### src/rtl/seq_grant_pkg.sv
// Shared types and helpers for the multi-channel service sequencer.
// State encodings are fixed so that the unused code 3'd7 is the only illegal value.
package seq_grant_pkg;

    typedef enum logic [2:0] {
        IDLE  = 3'd0,
        ARM   = 3'd1,
        SCAN  = 3'd2,
        GRANT = 3'd3,
        WAIT  = 3'd4,
        TMO   = 3'd5,
        FIN   = 3'd6
    } state_t;

    localparam logic MODE_PRIO = 1'b0;
    localparam logic MODE_RR   = 1'b1;

    function automatic int clog2_min1(input int v);
        int w;
        w = $clog2(v);
        return (w < 1) ? 1 : w;
    endfunction

endpackage

### src/rtl/grant_pick.sv
// Combinational channel picker: lowest eligible index, or the first eligible
// index after the last granted one (wrapping) in round-robin mode.
module grant_pick
    import seq_grant_pkg::*;
#(
    parameter int NCH = 4,
    parameter int CW  = $clog2(NCH)
) (
    input  logic [NCH-1:0] elig,
    input  logic           mode_q,
    input  logic [CW-1:0]  last,
    output logic [CW-1:0]  pick,
    output logic           any
);

    always_comb begin
        int            first;
        int            idx;
        logic [CW-1:0] idx_c;
        logic          found;
        pick  = '0;
        found = 1'b0;
        idx   = 0;
        idx_c = '0;
        first = (mode_q == MODE_RR) ? ((int'(last) + 1) % NCH) : 0;
        for (int k = 0; k < NCH; k++) begin
            idx   = (first + k) % NCH;
            idx_c = CW'(idx);
            if (!found && elig[idx_c]) begin
                pick  = idx_c;
                found = 1'b1;
            end
        end
        any = |elig;
    end

endmodule

### src/rtl/seq_grant_fsm.sv
// Service sequencer: arms on start, grants requesting channels until done or
// timeout, masks timed-out channels and finishes after a service budget.
module seq_grant_fsm
    import seq_grant_pkg::*;
#(
    parameter int NCH     = 4,
    parameter int TMO_MAX = 8,
    parameter int MAX_SVC = 6,
    parameter int CW      = $clog2(NCH),
    parameter int SW      = $clog2(MAX_SVC + 1)
) (
    input  logic           clk,
    input  logic           rst,
    input  logic           start,
    input  logic           mode,
    input  logic           abort,
    input  logic [NCH-1:0] req,
    input  logic           done,
    output logic [NCH-1:0] gnt,
    output logic [CW-1:0]  ch_id,
    output logic           busy,
    output logic           arm,
    output logic           tmo_err,
    output logic           fin,
    output logic [NCH-1:0] mask,
    output logic [SW-1:0]  svc_cnt
);

    localparam int TW = clog2_min1(TMO_MAX);

    state_t         state_q, state_n;
    logic [CW-1:0]  ch_q, ch_n;
    logic [CW-1:0]  last_q, last_n;
    logic           mode_q, mode_n;
    logic [NCH-1:0] mask_q, mask_n;
    logic [SW-1:0]  svc_q, svc_n, svc_inc;
    logic [TW-1:0]  timer_q, timer_n;
    logic [CW-1:0]  pick;
    logic           any;
    logic           legal;

    grant_pick #(.NCH(NCH), .CW(CW)) u_pick (
        .elig   (req & ~mask_q),
        .mode_q (mode_q),
        .last   (last_q),
        .pick   (pick),
        .any    (any)
    );

    assign svc_inc = svc_q + SW'(1);

    always_comb begin
        state_n = state_q;
        ch_n    = ch_q;
        last_n  = last_q;
        mode_n  = mode_q;
        mask_n  = mask_q;
        svc_n   = svc_q;
        timer_n = timer_q;
        legal   = 1'b1;
        gnt     = '0;
        busy    = 1'b1;
        arm     = 1'b0;
        tmo_err = 1'b0;
        fin     = 1'b0;
        case (state_q)
            IDLE: begin
                busy = 1'b0;
                if (start) state_n = ARM;
            end
            ARM: begin
                arm     = 1'b1;
                mode_n  = mode;
                mask_n  = '0;
                svc_n   = '0;
                timer_n = '0;
                last_n  = CW'(NCH - 1);
                state_n = SCAN;
            end
            SCAN: begin
                if (abort) begin
                    state_n = IDLE;
                end else if (any) begin
                    ch_n    = pick;
                    state_n = GRANT;
                end else if (&mask_q) begin
                    state_n = FIN;
                end
            end
            GRANT: begin
                gnt     = NCH'(1) << ch_q;
                last_n  = ch_q;
                timer_n = '0;
                state_n = WAIT;
            end
            WAIT: begin
                gnt = NCH'(1) << ch_q;
                if (abort) begin
                    state_n = IDLE;
                end else if (done) begin
                    svc_n   = svc_inc;
                    state_n = (svc_inc == SW'(MAX_SVC)) ? FIN : SCAN;
                end else if (timer_q == TW'(TMO_MAX - 1)) begin
                    state_n = TMO;
                end else begin
                    timer_n = timer_q + TW'(1);
                end
            end
            TMO: begin
                tmo_err       = 1'b1;
                mask_n[ch_q]  = 1'b1;
                state_n       = SCAN;
            end
            FIN: begin
                fin     = 1'b1;
                state_n = IDLE;
            end
            default: begin
                // Corrupted state code: blank every output and recover to IDLE.
                legal   = 1'b0;
                busy    = 1'b0;
                state_n = IDLE;
                mask_n  = '0;
                svc_n   = '0;
                timer_n = '0;
            end
        endcase
        ch_id   = legal ? ch_q   : '0;
        mask    = legal ? mask_q : '0;
        svc_cnt = legal ? svc_q  : '0;
    end

    always_ff @(negedge clk or posedge rst) begin
        if (rst) begin
            state_q <= IDLE;
            ch_q    <= '0;
            last_q  <= CW'(NCH - 1);
            mode_q  <= MODE_PRIO;
            mask_q  <= '0;
            svc_q   <= '0;
            timer_q <= '0;
        end else begin
            state_q <= state_n;
            ch_q    <= ch_n;
            last_q  <= last_n;
            mode_q  <= mode_n;
            mask_q  <= mask_n;
            svc_q   <= svc_n;
            timer_q <= timer_n;
        end
    end

endmodule

### config.mk
export PLATFORM = asap7
export DESIGN_NAME = seq_grant_fsm
export DESIGN_NICKNAME = d
export VERILOG_FILES = /design/src/rtl/seq_grant_pkg.sv /design/src/rtl/grant_pick.sv /design/src/rtl/seq_grant_fsm.sv
export SDC_FILE = /design/constraint.sdc
export NUM_CORES = 1
export LEC_CHECK = 0
export BUFFER_PORTS_ARGS = -buffer_cell BUFx4_ASAP7_75t_R
export CAP_MARGIN = 20
export CORE_ASPECT_RATIO = 0.5
export CORE_MARGIN = 1
export CORE_UTILIZATION = 57
export CORNER = BC
export DETAILED_ROUTE_END_ITERATION = 6
export GPL_ROUTABILITY_DRIVEN = 1
export HOLD_SLACK_MARGIN = 2.0
export MAX_ROUTING_LAYER = M5
export PLACE_DENSITY = 0.87
export SYNTH_ARGS = -nofsm -noshare
export SYNTH_HDL_FRONTEND = slang
export SYNTH_SLANG_ARGS = --single-unit
### constraint.sdc
# times in ps, capacitances in fF
create_clock -name clk -period 230 [get_ports clk]
set_input_delay 69 -clock clk [delete_from_list [all_inputs] [get_ports clk]]
set_output_delay 69 -clock clk [all_outputs]
set_load 10 [all_outputs]
==> metrics.yaml, run 1 <==
placed_design:
  detailedPlace.worstSlack_ps: -108
  place.detailed.hpwl_um: 479
  gpl.final_weighted_congestion: 0.657
  port_buffers: 26
synth:
  synth.yosys.seq_area_share_pct: 31.3
  syn_area_per_cell_um2: 0.127
  syn_inst: 172
  synth_cell_area_um2: 21.8
  synth.yosys.warnings: 1
  synth-seq-cells: 18
  count_of_different_cell_masters_after_synthesis: 31
clocking:
  root_buffer: "BUFx2_ASAP7_75t_R"
  cts.hold.buffers_added: 0
  clock_sink_count: 18
  cts.repair.resized: 51
  clock_tree.buffer_depth: 2
  cts_h_tree_depth: 1
  numCtsBuffers: 3
  cts_setup_buffers: 10
floorplanning:
  vertical_die_dimension_um: 6.38
  effective_utilization_at_floorplan_pct: 62.0
  row_count: 15
  io_pins: 27
  fp.dieW_um: 10.8
outcome:
  outcome.stop_stage: "4_1_cts"
  stop_error: "[ERROR DPL-0038] Utilization greater than 100%, impossible to legalize"
  result_of_the_run: "stopped before the end"
[synth_stat cells (all sizes together)]
cell       count  share of area (%)
OR2            4                1.6
AND4           4                2.1
OR3           16                6.6
DFFASRHQN     18                 31
NOR2           8                3.2
AOI21          3                1.6
INV           16                3.9
TIEHI          1               0.20
OA21          14                6.5
AND3          14                5.6
OR4            5                2.3
OA211          3                1.6
BUF            4                2.3
AND2          12                5.6
NAND3          1               0.73
AOI22          5                3.3
AOI211         2                1.6
AO21          12                5.0
XOR2           1               0.80
OAI22          4                2.7
NAND2         17                7.1
AND5           1               0.53
OAI21          7                3.7
[cells by family after synthesis]
logic type | share of synthesized area (%)
simple gates | 35.5
compound gates | 26.1
buf+inv | 6.15
flops | 31.3
xor+xnor | 0.802
other cells | 0.200
[through the flow]
stage	util, %	instance area (um2)	TNS (ps)	std cells
after floorplan	-	24.5	-2028	189
after global placement	90.4	31.8	-2632	291
after detailed placement	90.4	31.8	-2705	291
==> run 2: changes to the inputs <==
--- a/config.mk
+++ b/config.mk
@@ -7,15 +7,12 @@
 export LEC_CHECK = 0
 export BUFFER_PORTS_ARGS = -buffer_cell BUFx4_ASAP7_75t_R
 export CAP_MARGIN = 20
-export CORE_ASPECT_RATIO = 0.5
-export CORE_MARGIN = 1
-export CORE_UTILIZATION = 57
+export CORE_AREA = 1 1 9.1 9.3
 export CORNER = BC
 export DETAILED_ROUTE_END_ITERATION = 6
+export DIE_AREA = 0 0 10.1 10.3
 export GPL_ROUTABILITY_DRIVEN = 1
-export HOLD_SLACK_MARGIN = 2.0
-export MAX_ROUTING_LAYER = M5
-export PLACE_DENSITY = 0.87
+export PLACE_DENSITY_LB_ADDON = 0.15
 export SYNTH_ARGS = -nofsm -noshare
 export SYNTH_HDL_FRONTEND = slang
 export SYNTH_SLANG_ARGS = --single-unit
==> run 2 against run 1 <==
  * The flow now finishes, with violations (negative setup slack)
  * Synthesized cell count unchanged
  * Synthesized area unchanged
==> metrics.yaml, run 2 <==
global_routing:
  number_of_global_route_vias_before_repair: 1999
  largest_net_degree_at_the_start_of_global_routing: 15
  grt_remaining_overflow: 0
  overall_fraction_of_global_route_tracks_in_use_pct: 6.69
  grt_first_pass_wirelength_um: 916
hold_path:
  min-delay-path-class: "register to register"
  min-delay-start: "timer_q[2]"
  hold-path-endpoint: "timer_q[2]"
  timing.hold.worst_path_depth: 1
detailed_routing:
  totalWireLength_um: 555
  post-route-drc-count: 0
  antenna_violating_nets_post_route: 0
  drt-vias-per-instance: 6.02
  detail_route.first_pass.iterations: 4
  via_count: 2096
  m3_wire_length_um: 259
  avgRoutedWirePerCell_um: 1.59
  total_m4_wirelength_after_detailed_routing_um: 56
  routedLengthm2_um: 220
  detail_route.iter0.violations: 45
timing:
  clock_skew_ps: 4.72
  rsz0062_at_grt: "true"
  finalHoldViolations: 0
  maxSlewHeadroom_pct: 84.5
  setup_violations: 28
  final.setup.worst_slack_ps: -147
  worst-slew-pin-transition_ps: 49.5
  finalMaxSlewViolations: 0
  setup-tns-final_ps: -2678
finish:
  largest-register: "mask_q"
  final-instance-count-excl-fill: 348
  post_route_cells_drive_above_1_share_pct: 54.9
  design.final.nets: 299
  final_core_utilization_pct: 56.9
  layout.cells.most_common: "BUFx3_ASAP7_75t_R"
  syn2layout_area_growth_pct: 70.0
  antenna_cells: 0
  largest_reg_flops: 4
  most-common-layout-cells: "BUFx3_ASAP7_75t_R, INVx1_ASAP7_75t_R, DFFASRHQNx1_ASAP7_75t_R, TIEHIx1_ASAP7_75t_R, BUFx6f_ASAP7_75t_R"
synth:
  synth_async_sr_flop_share_pct: 100
  yosys.cell_count.top_type: "DFFASRHQNx1_ASAP7_75t_R"
  synth.yosys.seq_area_share_pct: 31.3
  synth-seq-cells: 18
  netlist_top_cells_area: "DFFASRHQNx1_ASAP7_75t_R, OA21x2_ASAP7_75t_R, NAND2x1_ASAP7_75t_R"
  synth.yosys.warnings: 1
  syn_area_per_cell_um2: 0.127
  synth_top_area_share_pct: 31.3
  count_of_different_cell_masters_after_synthesis: 31
  synth_cell_area_um2: 21.8
  synth-main-ff-cell: "DFFASRHQNx1_ASAP7_75t_R"
  netlist.top_cell.by_area: "DFFASRHQNx1_ASAP7_75t_R"
  syn_inst: 172
  synth_top_cells_by_count: "DFFASRHQNx1_ASAP7_75t_R, NAND2x1_ASAP7_75t_R, AND3x1_ASAP7_75t_R, INVx1_ASAP7_75t_R, OA21x2_ASAP7_75t_R"
setup_path:
  critPathKind: "register to primary output"
  worst_r2r_path_depth: 8
  setup.worst_path.start_class: "register"
  reg2reg_capture_point: "ch_q[1]"
  worstPathMaxFanout: 6
  data_required_critical_path_ps: 161
  r2r_setup_slack_ps: 27
  launch_point_of_the_worst_reg_to_reg_path: "state_q[1]"
  endpoint_kind: "primary output"
  data_arrival_time_of_the_critical_path_ps: 308
outcome:
  result_of_the_run: "finished, violations left"
  violations: "negative setup slack"
floorplanning:
  io_pins: 27
  effective_utilization_at_floorplan_pct: 33.5
  fp.coreArea_um2: 65.2
  vertical_die_dimension_um: 10.3
  fp.dieArea_um2: 104
  fp.dieW_um: 10.1
  row_count: 30
placed_design:
  detailedPlace.worstSlack_ps: -114
  port_buffers: 26
  place.detailed.hpwl_um: 425
  placed_cells: 316
  gpl.final_weighted_congestion: 0.533
clocking:
  root_buffer: "BUFx2_ASAP7_75t_R"
  cts.hold.buffers_added: 0
  clock_latency_ps: 45
  clock_sink_count: 18
  clk_pin_slew_worst_paths_ps: 10
  clock_tree.buffer_depth: 2
  cts_h_tree_depth: 1
  cts_tree: "built"
  numCtsBuffers: 3
pwr:
  peakVddDrop_uv: 6810
  post-layout-total-power_uw: 1430
  power_per_cell_area_mw_per_mm2: 38600
  leakage_uw: 0.0262
run:
  drv_cap: 0
run 2: cell counts after synthesis:
Identical to the previous run, type by type.
run 2: critical path: stages, from the launching register on:
cell and delay (ps):
DFFASRHQNx1_ASAP7_75t_R 42, BUFx6f_ASAP7_75t_R 17, OR3x1_ASAP7_75t_R 29, NAND2x2_ASAP7_75t_R 16
AND3x4_ASAP7_75t_R 22, BUFx6f_ASAP7_75t_R 16
run 2: worst max path at each step:
stage | from | end | slack, ps | cells after the start
after global placement | state_q[0] | busy | -113 | 4
after detailed placement | state_q[0] | busy | -114 | 4
after floorplan | state_q[1] | gnt[0] | -103 | 4
after CTS | state_q[0] | ch_id[1] | -147 | 5
final | state_q[1] | gnt[2] | -147 | 5
after global routing | state_q[2] | gnt[3] | -151 | 5
run 2: kinds of logic after synthesis:
kind of cell / share of synthesized area, %
flops: 31.3
buf+inv: 6.15
simple gates: 35.5
other cells: 0.200
compound gates: 26.1
xor+xnor: 0.802
run 2: layout make-up:
| type | count | area (um2) |
|---|---|---|
| Inverter | 15 | 1.08 |
| Timing Repair Buffer | 82 | 9.78 |
| Fill cell | 343 | 28.1 |
| Sequential cell | 18 | 6.82 |
| Tap cell | 60 | 1.75 |
| Tie cell | 18 | 0.787 |
| Multi-Input combinational cell | 133 | 15.6 |
| Clock inverter | 18 | 0.787 |
| Clock buffer | 4 | 0.452 |
run 2: power breakdown:
| group | leakage (uW) | total (uW) | internal, uW | switching (uW) |
|---|---|---|---|---|
| clock | 0.000652 | 139 | 65.2 | 73.9 |
| combinational | 0.0236 | 1080 | 544 | 537 |
| sequential | 0.00199 | 212 | 164 | 47.8 |
run 2: what timing repair did:
item	CTS	global route
setup endpoints to repair	29	28
resized for setup	66	0
setup buffers	11	1
pin swaps	24	18
endpoints found under the hold margin	0	0
run 2: through the flow:
stage | area (um2) | hold slack, ps
5_1_grt | 37.1 | 42.5
2_1_floorplan | 24.5 | 38.2
3_3_place_gp | 32.3 | 40.1
6_report | 37.1 | 40.7
3_5_place_dp | 32.3 | 39.9
4_1_cts | 37.2 | 40.3
run 2: metal layers:
layer  vias to the layer above  global-route usage [%]  part of all wire [%]
M5                           0                    1.91                   3.2
M7                           -                       0                     0
M4                          30                    2.95                    10
M2                        1124                    15.8                    40
M1                         823                       -                     -
M6                           0                       0                     0
M3                         119                    12.2                    47
No activity file was read; power rests on OpenSTA's default activity.
==> run 3: changes to the inputs <==
--- a/config.mk
+++ b/config.mk
@@ -7,6 +7,8 @@
 export LEC_CHECK = 0
 export BUFFER_PORTS_ARGS = -buffer_cell BUFx4_ASAP7_75t_R
 export CAP_MARGIN = 20
+export CELL_PAD_IN_SITES_DETAIL_PLACEMENT = 1
+export CELL_PAD_IN_SITES_GLOBAL_PLACEMENT = 1
 export CORE_AREA = 1 1 9.1 9.3
 export CORNER = BC
 export DETAILED_ROUTE_END_ITERATION = 6
@@ -15,4 +17,6 @@
 export PLACE_DENSITY_LB_ADDON = 0.15
 export SYNTH_ARGS = -nofsm -noshare
 export SYNTH_HDL_FRONTEND = slang
+export SYNTH_HIERARCHICAL = 1
+export SYNTH_MINIMUM_KEEP_SIZE = 0
 export SYNTH_SLANG_ARGS = --single-unit
==> run 3 against run 2 <==
  * Core utilization rose by 2.0 points
  * Largest power group unchanged
  * Sequential power fell by 4%
  * The run still ends with negative setup slack unresolved
  * Critical path type unchanged
  * Worst setup slack got worse by 2.8 ps
  * Flip-flop and latch count did not move
==> metrics.yaml, run 3 <==
pwr:
  power_per_cell_area_mw_per_mm2: 37700
  intPower_uw: 770
  peakVddDrop_uv: 7500
  leakage_uw: 0.0269
  swShare_pct: 46.8
  power_frac_seq_pct: 14.1
  p_clk_share_pct: 9.6
  power.net_switching_uw: 678
  post-layout-total-power_uw: 1450
  pwr-share-comb_pct: 76.3
synth:
  count_of_different_cell_masters_after_synthesis: 37
  synthXorXnorAreaFrac_pct: 0.706
  netlist_top_cells_area: "DFFASRHQNx1_ASAP7_75t_R, NOR2x1_ASAP7_75t_R, AND3x1_ASAP7_75t_R"
  synth-main-ff-cell: "DFFASRHQNx1_ASAP7_75t_R"
  synth.yosys.warnings: 33
  synth_simple_gate_area_share_pct: 34.8
  yosys.cell_count.top_type: "INVx1_ASAP7_75t_R"
  syn_inst: 186
  synth.yosys.seq_area_share_pct: 30.1
  syn_area_per_cell_um2: 0.122
  synth_async_sr_flop_share_pct: 100
  synth_top_area_share_pct: 30.1
  synth-adder-area-share_pct: 0
  largest_family_of_logic_cells_by_synthesized_area: "simple AND/OR/NAND/NOR gates"
  synth_top_cells_by_count: "INVx1_ASAP7_75t_R, DFFASRHQNx1_ASAP7_75t_R, NOR2x1_ASAP7_75t_R"
  synth-seq-cells: 18
  netlist.top_cell.by_area: "DFFASRHQNx1_ASAP7_75t_R"
  synth_cell_area_um2: 22.7
  synth-compound-area-share_pct: 25.5
setup_path:
  data_required_critical_path_ps: 161
  reg2reg_capture_point: "ch_q[1]"
  r2r_setup_slack_ps: -7
  worstPathMaxFanout: 5
  launch_point_of_the_worst_reg_to_reg_path: "mask_q[3]"
  endpoint_kind: "primary output"
  worst_r2r_path_depth: 9
  data_arrival_time_of_the_critical_path_ps: 310
  setup.worst_path.start_class: "register"
  critPathKind: "register to primary output"
floorplanning:
  vertical_die_dimension_um: 10.3
  io_pins: 27
  fp.coreArea_um2: 65.2
  effective_utilization_at_floorplan_pct: 34.8
  row_count: 30
  fp.dieArea_um2: 104
  fp.dieW_um: 10.1
detailed_routing:
  m3_wire_length_um: 338
  drt-vias-per-instance: 5.98
  detail_route.first_pass.iterations: 3
  post-route-drc-count: 0
  total_m4_wirelength_after_detailed_routing_um: 43
  totalWireLength_um: 633
  detail_route.iter0.violations: 22
  routedLengthm2_um: 234
  antenna_violating_nets_post_route: 0
  via_count: 2206
  avgRoutedWirePerCell_um: 1.72
hold_path:
  timing.hold.worst_path_depth: 1
  min-delay-path-class: "register to register"
  hold-path-endpoint: "last_q[1]"
  min-delay-start: "last_q[1]"
global_routing:
  grt_first_pass_wirelength_um: 1030
  largest_net_degree_at_the_start_of_global_routing: 11
  number_of_global_route_vias_before_repair: 2288
  overall_fraction_of_global_route_tracks_in_use_pct: 7.63
  grt_remaining_overflow: 0
finish:
  most-common-layout-cells: "BUFx3_ASAP7_75t_R, INVx1_ASAP7_75t_R, BUFx6f_ASAP7_75t_R, DFFASRHQNx1_ASAP7_75t_R, TIEHIx1_ASAP7_75t_R"
  largest_reg_flops: 4
  design.final.nets: 320
  post_route_cells_drive_above_1_share_pct: 51.8
  fillers: 497
  largest-register: "mask_q"
  final_core_utilization_pct: 58.9
  antenna_cells: 0
  layout.cells.most_common: "BUFx3_ASAP7_75t_R"
  final-instance-count-excl-fill: 369
  syn2layout_area_growth_pct: 69.2
placed_design:
  place.detailed.hpwl_um: 497
  placed_cells: 331
  gpl.final_weighted_congestion: 0.560
  port_buffers: 26
timing:
  clock_skew_ps: 4.94
  worst-slew-pin-transition_ps: 47.7
  setup_violations: 25
  final.setup.worst_slack_ps: -149
  maxSlewHeadroom_pct: 85.1
  finalHoldViolations: 0
  finalMaxSlewViolations: 0
  rsz0062_at_grt: "true"
clocking:
  numCtsBuffers: 3
  clock_tree.buffer_depth: 2
  clock_latency_ps: 45
  clock_sink_count: 18
  cts_h_tree_depth: 1
  clk_pin_slew_worst_paths_ps: 10
  cts_tree: "built"
  root_buffer: "BUFx2_ASAP7_75t_R"
  cts.hold.buffers_added: 0
outcome:
  result_of_the_run: "finished, violations left"
  violations: "negative setup slack"
run:
  drv_cap: 0
-- run 3: area by class of cell --
| cell class | instances | area [um2] | share of cell area [%] |
|---|---|---|---|
| Timing Repair Buffer | 94 | 10.8 | 28.1 |
| Clock inverter | 18 | 0.787 | 2.05 |
| Tap cell | 60 | 1.75 | 4.55 |
| Clock buffer | 4 | 0.452 | 1.18 |
| Inverter | 23 | 1.41 | 3.68 |
| Tie cell | 18 | 0.787 | 2.05 |
| Multi-Input combinational cell | 134 | 15.6 | 40.6 |
| Sequential cell | 18 | 6.82 | 17.8 |
-- run 3: logic make-up (layout without fill, tap and decap cells) --
group           count (synthesis)  in the layout
compound gates                 48             48
xor+xnor                        1              1
simple gates                   85             85
flops                          18             18
other cells                     1             18
buf+inv                        33            139
-- run 3: routing by layer --
| layer | up-vias | GRT usage [%] | part of all wire, % |
|---|---|---|---|
| M5 | 0 | 2.30 | 2.7 |
| M3 | 92 | 16.7 | 53 |
| M7 | - | 0 | 0 |
| M4 | 20 | 1.75 | 6.8 |
| M6 | 0 | 0 | 0 |
| M2 | 1218 | 15.9 | 37 |
| M1 | 876 | - | - |
-- run 3: metrics by stage --
| step | setup slack [ps] | cell area (um2) | hold WS [ps] | TNS (ps) |
|---|---|---|---|---|
| after floorplan | -109 | 25.2 | 38.1 | -2145 |
| after global placement | -130 | 33.4 | 39.6 | -2657 |
| after detailed placement | -132 | 33.4 | 39.4 | -2681 |
| after CTS | -147 | 37.8 | 39.6 | -2636 |
| after global routing | -155 | 38.4 | 41.0 | -2789 |
| final | -149 | 38.4 | 39.4 | -2678 |
-- run 3: critical path, stage by stage, from the launching register on --
cell,delay (ps)
DFFASRHQNx1_ASAP7_75t_R,57
BUFx3_ASAP7_75t_R,25
INVx6_ASAP7_75t_R,7
AO21x2_ASAP7_75t_R,21
AND3x4_ASAP7_75t_R,22
BUFx6f_ASAP7_75t_R,16
-- run 3: power groups by stage --
stage | Sequential (uW) | Clock [uW] | Combinational (uW)
3_5_place_dp | 205 | 24.6 | 962
3_3_place_gp | 203 | 24.6 | 950
2_1_floorplan | 203 | 24.6 | 700
5_1_grt | 207 | 151 | 1140
4_1_cts | 202 | 140 | 1080
6_report | 204 | 139 | 1110
-- run 3: worst max-delay path by stage --
stage	startpoint	endpoint	slack [ps]
finish	state_q[0]	gnt[1]	-149
floorplan	req[3]	ch_q[1]	-109
detailed placement	req[3]	ch_q[1]	-132
global placement	req[3]	ch_q[1]	-130
CTS	state_q[0]	gnt[3]	-147
global route	state_q[0]	gnt[3]	-155
-- run 3: repair_timing --
action	in CTS	in global routing
resized for setup	62	7
setup buffers	15	3
pin swaps	27	9
endpoints found under the setup margin	28	25
==> run 4: changes to the inputs <==
--- a/config.mk
+++ b/config.mk
@@ -5,14 +5,15 @@
 export SDC_FILE = /design/constraint.sdc
 export NUM_CORES = 1
 export LEC_CHECK = 0
+export ABC_AREA = 1
 export BUFFER_PORTS_ARGS = -buffer_cell BUFx4_ASAP7_75t_R
 export CAP_MARGIN = 20
 export CELL_PAD_IN_SITES_DETAIL_PLACEMENT = 1
 export CELL_PAD_IN_SITES_GLOBAL_PLACEMENT = 1
-export CORE_AREA = 1 1 9.1 9.3
+export CORE_MARGIN = 1
+export CORE_UTILIZATION = 40
 export CORNER = BC
 export DETAILED_ROUTE_END_ITERATION = 6
-export DIE_AREA = 0 0 10.1 10.3
 export GPL_ROUTABILITY_DRIVEN = 1
 export PLACE_DENSITY_LB_ADDON = 0.15
 export SYNTH_ARGS = -nofsm -noshare
==> run 4 against run 3 <==
  * Worst hold slack improved by 13 ps
  * Critical endpoint is now gnt[3]
  * Synthesized area rose by 17%
  * Via count is 5.1% higher
  * Wire length rose by 12%
  * Core utilization grew 5.6 points
  * Critical path depth up 1
  * The run still ends with negative setup slack unresolved
  * Highest routed layer unchanged
  * Critical path type unchanged
  * Clock-buffer cell count stayed put
  * Total power about the same
  * Cell area up 6.6%
  * Die area decreased by 0.69%
  * Worst setup slack better by 8.3 ps
==> metrics.yaml, run 4 <==
setup_path:
  worstPathMaxFanout: 5
  cp_num_buf_inv: 4
  data_arrival_time_of_the_critical_path_ps: 302
  crit_path_top_delay_cell: "DFFASRHQNx1_ASAP7_75t_R"
  data_required_critical_path_ps: 161
  slowest_delay_ps: 48
  reg2reg_capture_point: "ch_q[0]"
  launch_point_of_the_worst_reg_to_reg_path: "mode_q"
  worst_r2r_path_depth: 11
  endpoint_kind: "primary output"
  critical-path-top-delay-family: "buffers and inverters"
  timing.critical_path.cells: "INVx3 > BUFx6f > NAND3x2 > INVx3 > OA211x2 > BUFx6f"
  setup.worst_path.start_class: "register"
  critPathKind: "register to primary output"
  r2r_setup_slack_ps: 3
finish:
  seqCellArea_um2: 6.82
  layout.cells.most_common: "BUFx3_ASAP7_75t_R"
  antenna_cells: 0
  syn2layout_area_growth_pct: 53.5
  fillers: 518
  footprint_of_the_multi_input_gates_um2: 18.6
  largest-register: "mask_q"
  most-common-layout-cells: "BUFx3_ASAP7_75t_R, INVx1_ASAP7_75t_R, BUFx6f_ASAP7_75t_R, NOR2x1_ASAP7_75t_R, NAND2x1_ASAP7_75t_R"
  post_route_cells_drive_above_1_share_pct: 45.9
  design.final.nets: 353
  largest_reg_flops: 4
synth:
  synth.yosys.warnings: 33
  synth_top_area_share_pct: 25.6
  syn_inst: 224
  yosys.cell_count.top_type: "NOR2x1_ASAP7_75t_R"
  synth-seq-cells: 18
  synth_async_sr_flop_share_pct: 100
  synth_cell_area_um2: 26.7
  count_of_different_cell_masters_after_synthesis: 29
  netlist_top_cells_area: "DFFASRHQNx1_ASAP7_75t_R, NOR2x1_ASAP7_75t_R, OAI21x1_ASAP7_75t_R"
  synth.yosys.seq_area_share_pct: 25.6
  netlist.top_cell.by_area: "DFFASRHQNx1_ASAP7_75t_R"
  synth-main-ff-cell: "DFFASRHQNx1_ASAP7_75t_R"
  synth_top_cells_by_count: "NOR2x1_ASAP7_75t_R, INVx1_ASAP7_75t_R, NAND2x1_ASAP7_75t_R"
  syn_area_per_cell_um2: 0.119
hold_path:
  hold-path-endpoint: "last_q[1]"
  timing.hold.worst_path_depth: 2
  min-delay-path-class: "register to register"
  min-delay-start: "last_q[1]"
clocking:
  clk_pin_slew_worst_paths_ps: 13
  clock_latency_ps: 48
  numCtsBuffers: 3
  clock_sink_count: 18
  cts_h_tree_depth: 1
  root_buffer: "BUFx2_ASAP7_75t_R"
  clock_tree.buffer_depth: 2
  cts_tree: "built"
floorplanning:
  fp.dieArea_um2: 103
  fp.coreArea_um2: 63.4
  fp.dieW_um: 10.2
  vertical_die_dimension_um: 10.2
  io_pins: 27
  row_count: 29
  effective_utilization_at_floorplan_pct: 42.0
pwr:
  leakage_uw: 0.0271
  peakVddDrop_uv: 6470
  power_per_cell_area_mw_per_mm2: 35400
global_routing:
  grt_first_pass_wirelength_um: 1150
  overall_fraction_of_global_route_tracks_in_use_pct: 8.93
  grt_remaining_overflow: 0
  largest_net_degree_at_the_start_of_global_routing: 11
  number_of_global_route_vias_before_repair: 2474
detailed_routing:
  detail_route.iter0.violations: 15
  top_signal_layer_used: "M5"
  detail_route.first_pass.iterations: 4
  antenna_violating_nets_post_route: 0
  post-route-drc-count: 0
  via_count: 2318
  drt-vias-per-instance: 5.80
  total_m4_wirelength_after_detailed_routing_um: 39
  routedLengthm2_um: 246
  avgRoutedWirePerCell_um: 1.78
  totalWireLength_um: 711
  m3_wire_length_um: 407
timing:
  finalHoldViolations: 0
  worst-slew-pin-transition_ps: 67.8
  maxSlewHeadroom_pct: 78.8
  setup_violations: 27
  setup-tns-final_ps: -2502
  finalMaxSlewViolations: 0
  rsz0062_at_grt: "true"
  clock_skew_ps: 7.69
  final.setup.worst_slack_ps: -141
placed_design:
  port_buffers: 26
  place.detailed.hpwl_um: 521
  gpl.final_weighted_congestion: 0.548
  detailedPlace.worstSlack_ps: -102
outcome:
  result_of_the_run: "finished, violations left"
  violations: "negative setup slack"
run:
  drv_cap: 0
run 4: metal layers:
| metal | vias up | track usage, % |
|---|---|---|
| M4 | 23 | 1.85 |
| M6 | 0 | 0 |
| M2 | 1273 | 17.3 |
| M1 | 926 | - |
| M7 | - | 0 |
| M3 | 96 | 21.0 |
| M5 | 0 | 2.60 |
run 4: layout make-up:
class	instances	share of cell area [%]
multi-input cells	160	45.5
repair buffers	86	23.4
flip-flops and latches	18	16.7
inverters	38	5.38
well taps	58	4.13
clock inverters	18	1.92
tie cells	18	1.92
clock buffers	4	1.10
run 4: worst max-delay path by stage:
stage / endpoint / from / cells past startpoint
after detailed placement: ch_q[0] / req[0] / 11
after CTS: gnt[0] / state_q[2] / 6
after global placement: ch_q[0] / req[0] / 11
final: gnt[3] / state_q[2] / 6
after floorplan: gnt[0] / state_q[2] / 4
after global routing: gnt[0] / state_q[2] / 6
run 4: kinds of logic (layout without fill, tap and decap cells):
logic type             Yosys count  in the layout  synth area share (%)
buffers and inverters           45            146                  10.8
AND/OR/NAND/NOR                102            102                  38.9
AO/OA/AOI/OAI                   56             56                  23.3
XOR/XNOR                         2              2                  1.20
other                            1             18                 0.164
flip-flops                      18             18                  25.6
run 4: tightest hold or removal path, stage by stage (launching register included):
cell and delay [ps]:
DFFASRHQNx1_ASAP7_75t_R 38, INVx1_ASAP7_75t_R 10, OA22x2_ASAP7_75t_R 17
run 4: repair_timing:
item,CTS,global route
setup buffers,6,3
resized for setup,55,5
hold buffers,0,0
setup endpoints to repair,27,25
pin swaps,17,8
run 4: through the flow:
stage / instances / area, um2 / util [%] / total power (uW) / hold WS [ps]
CTS: 397 / 40.5 / 63.8 / 1410 / 52.7
global placement: 370 / 36.8 / 58.0 / 1190 / 52.1
detailed placement: 370 / 36.8 / 58.0 / 1200 / 52.6
floorplan: 241 / 28.8 / - / 941 / 50.4
finish: 400 / 40.9 / 64.6 / 1450 / 52.6
global route: 400 / 40.9 / 64.6 / 1500 / 53.5
run 4: where the power goes:
part           switching, uW  internal (uW)  total (uW)
sequential              38.4            153         191
clock                   80.9           65.3         146
combinational            626            485        1110
total                    745            703        1450
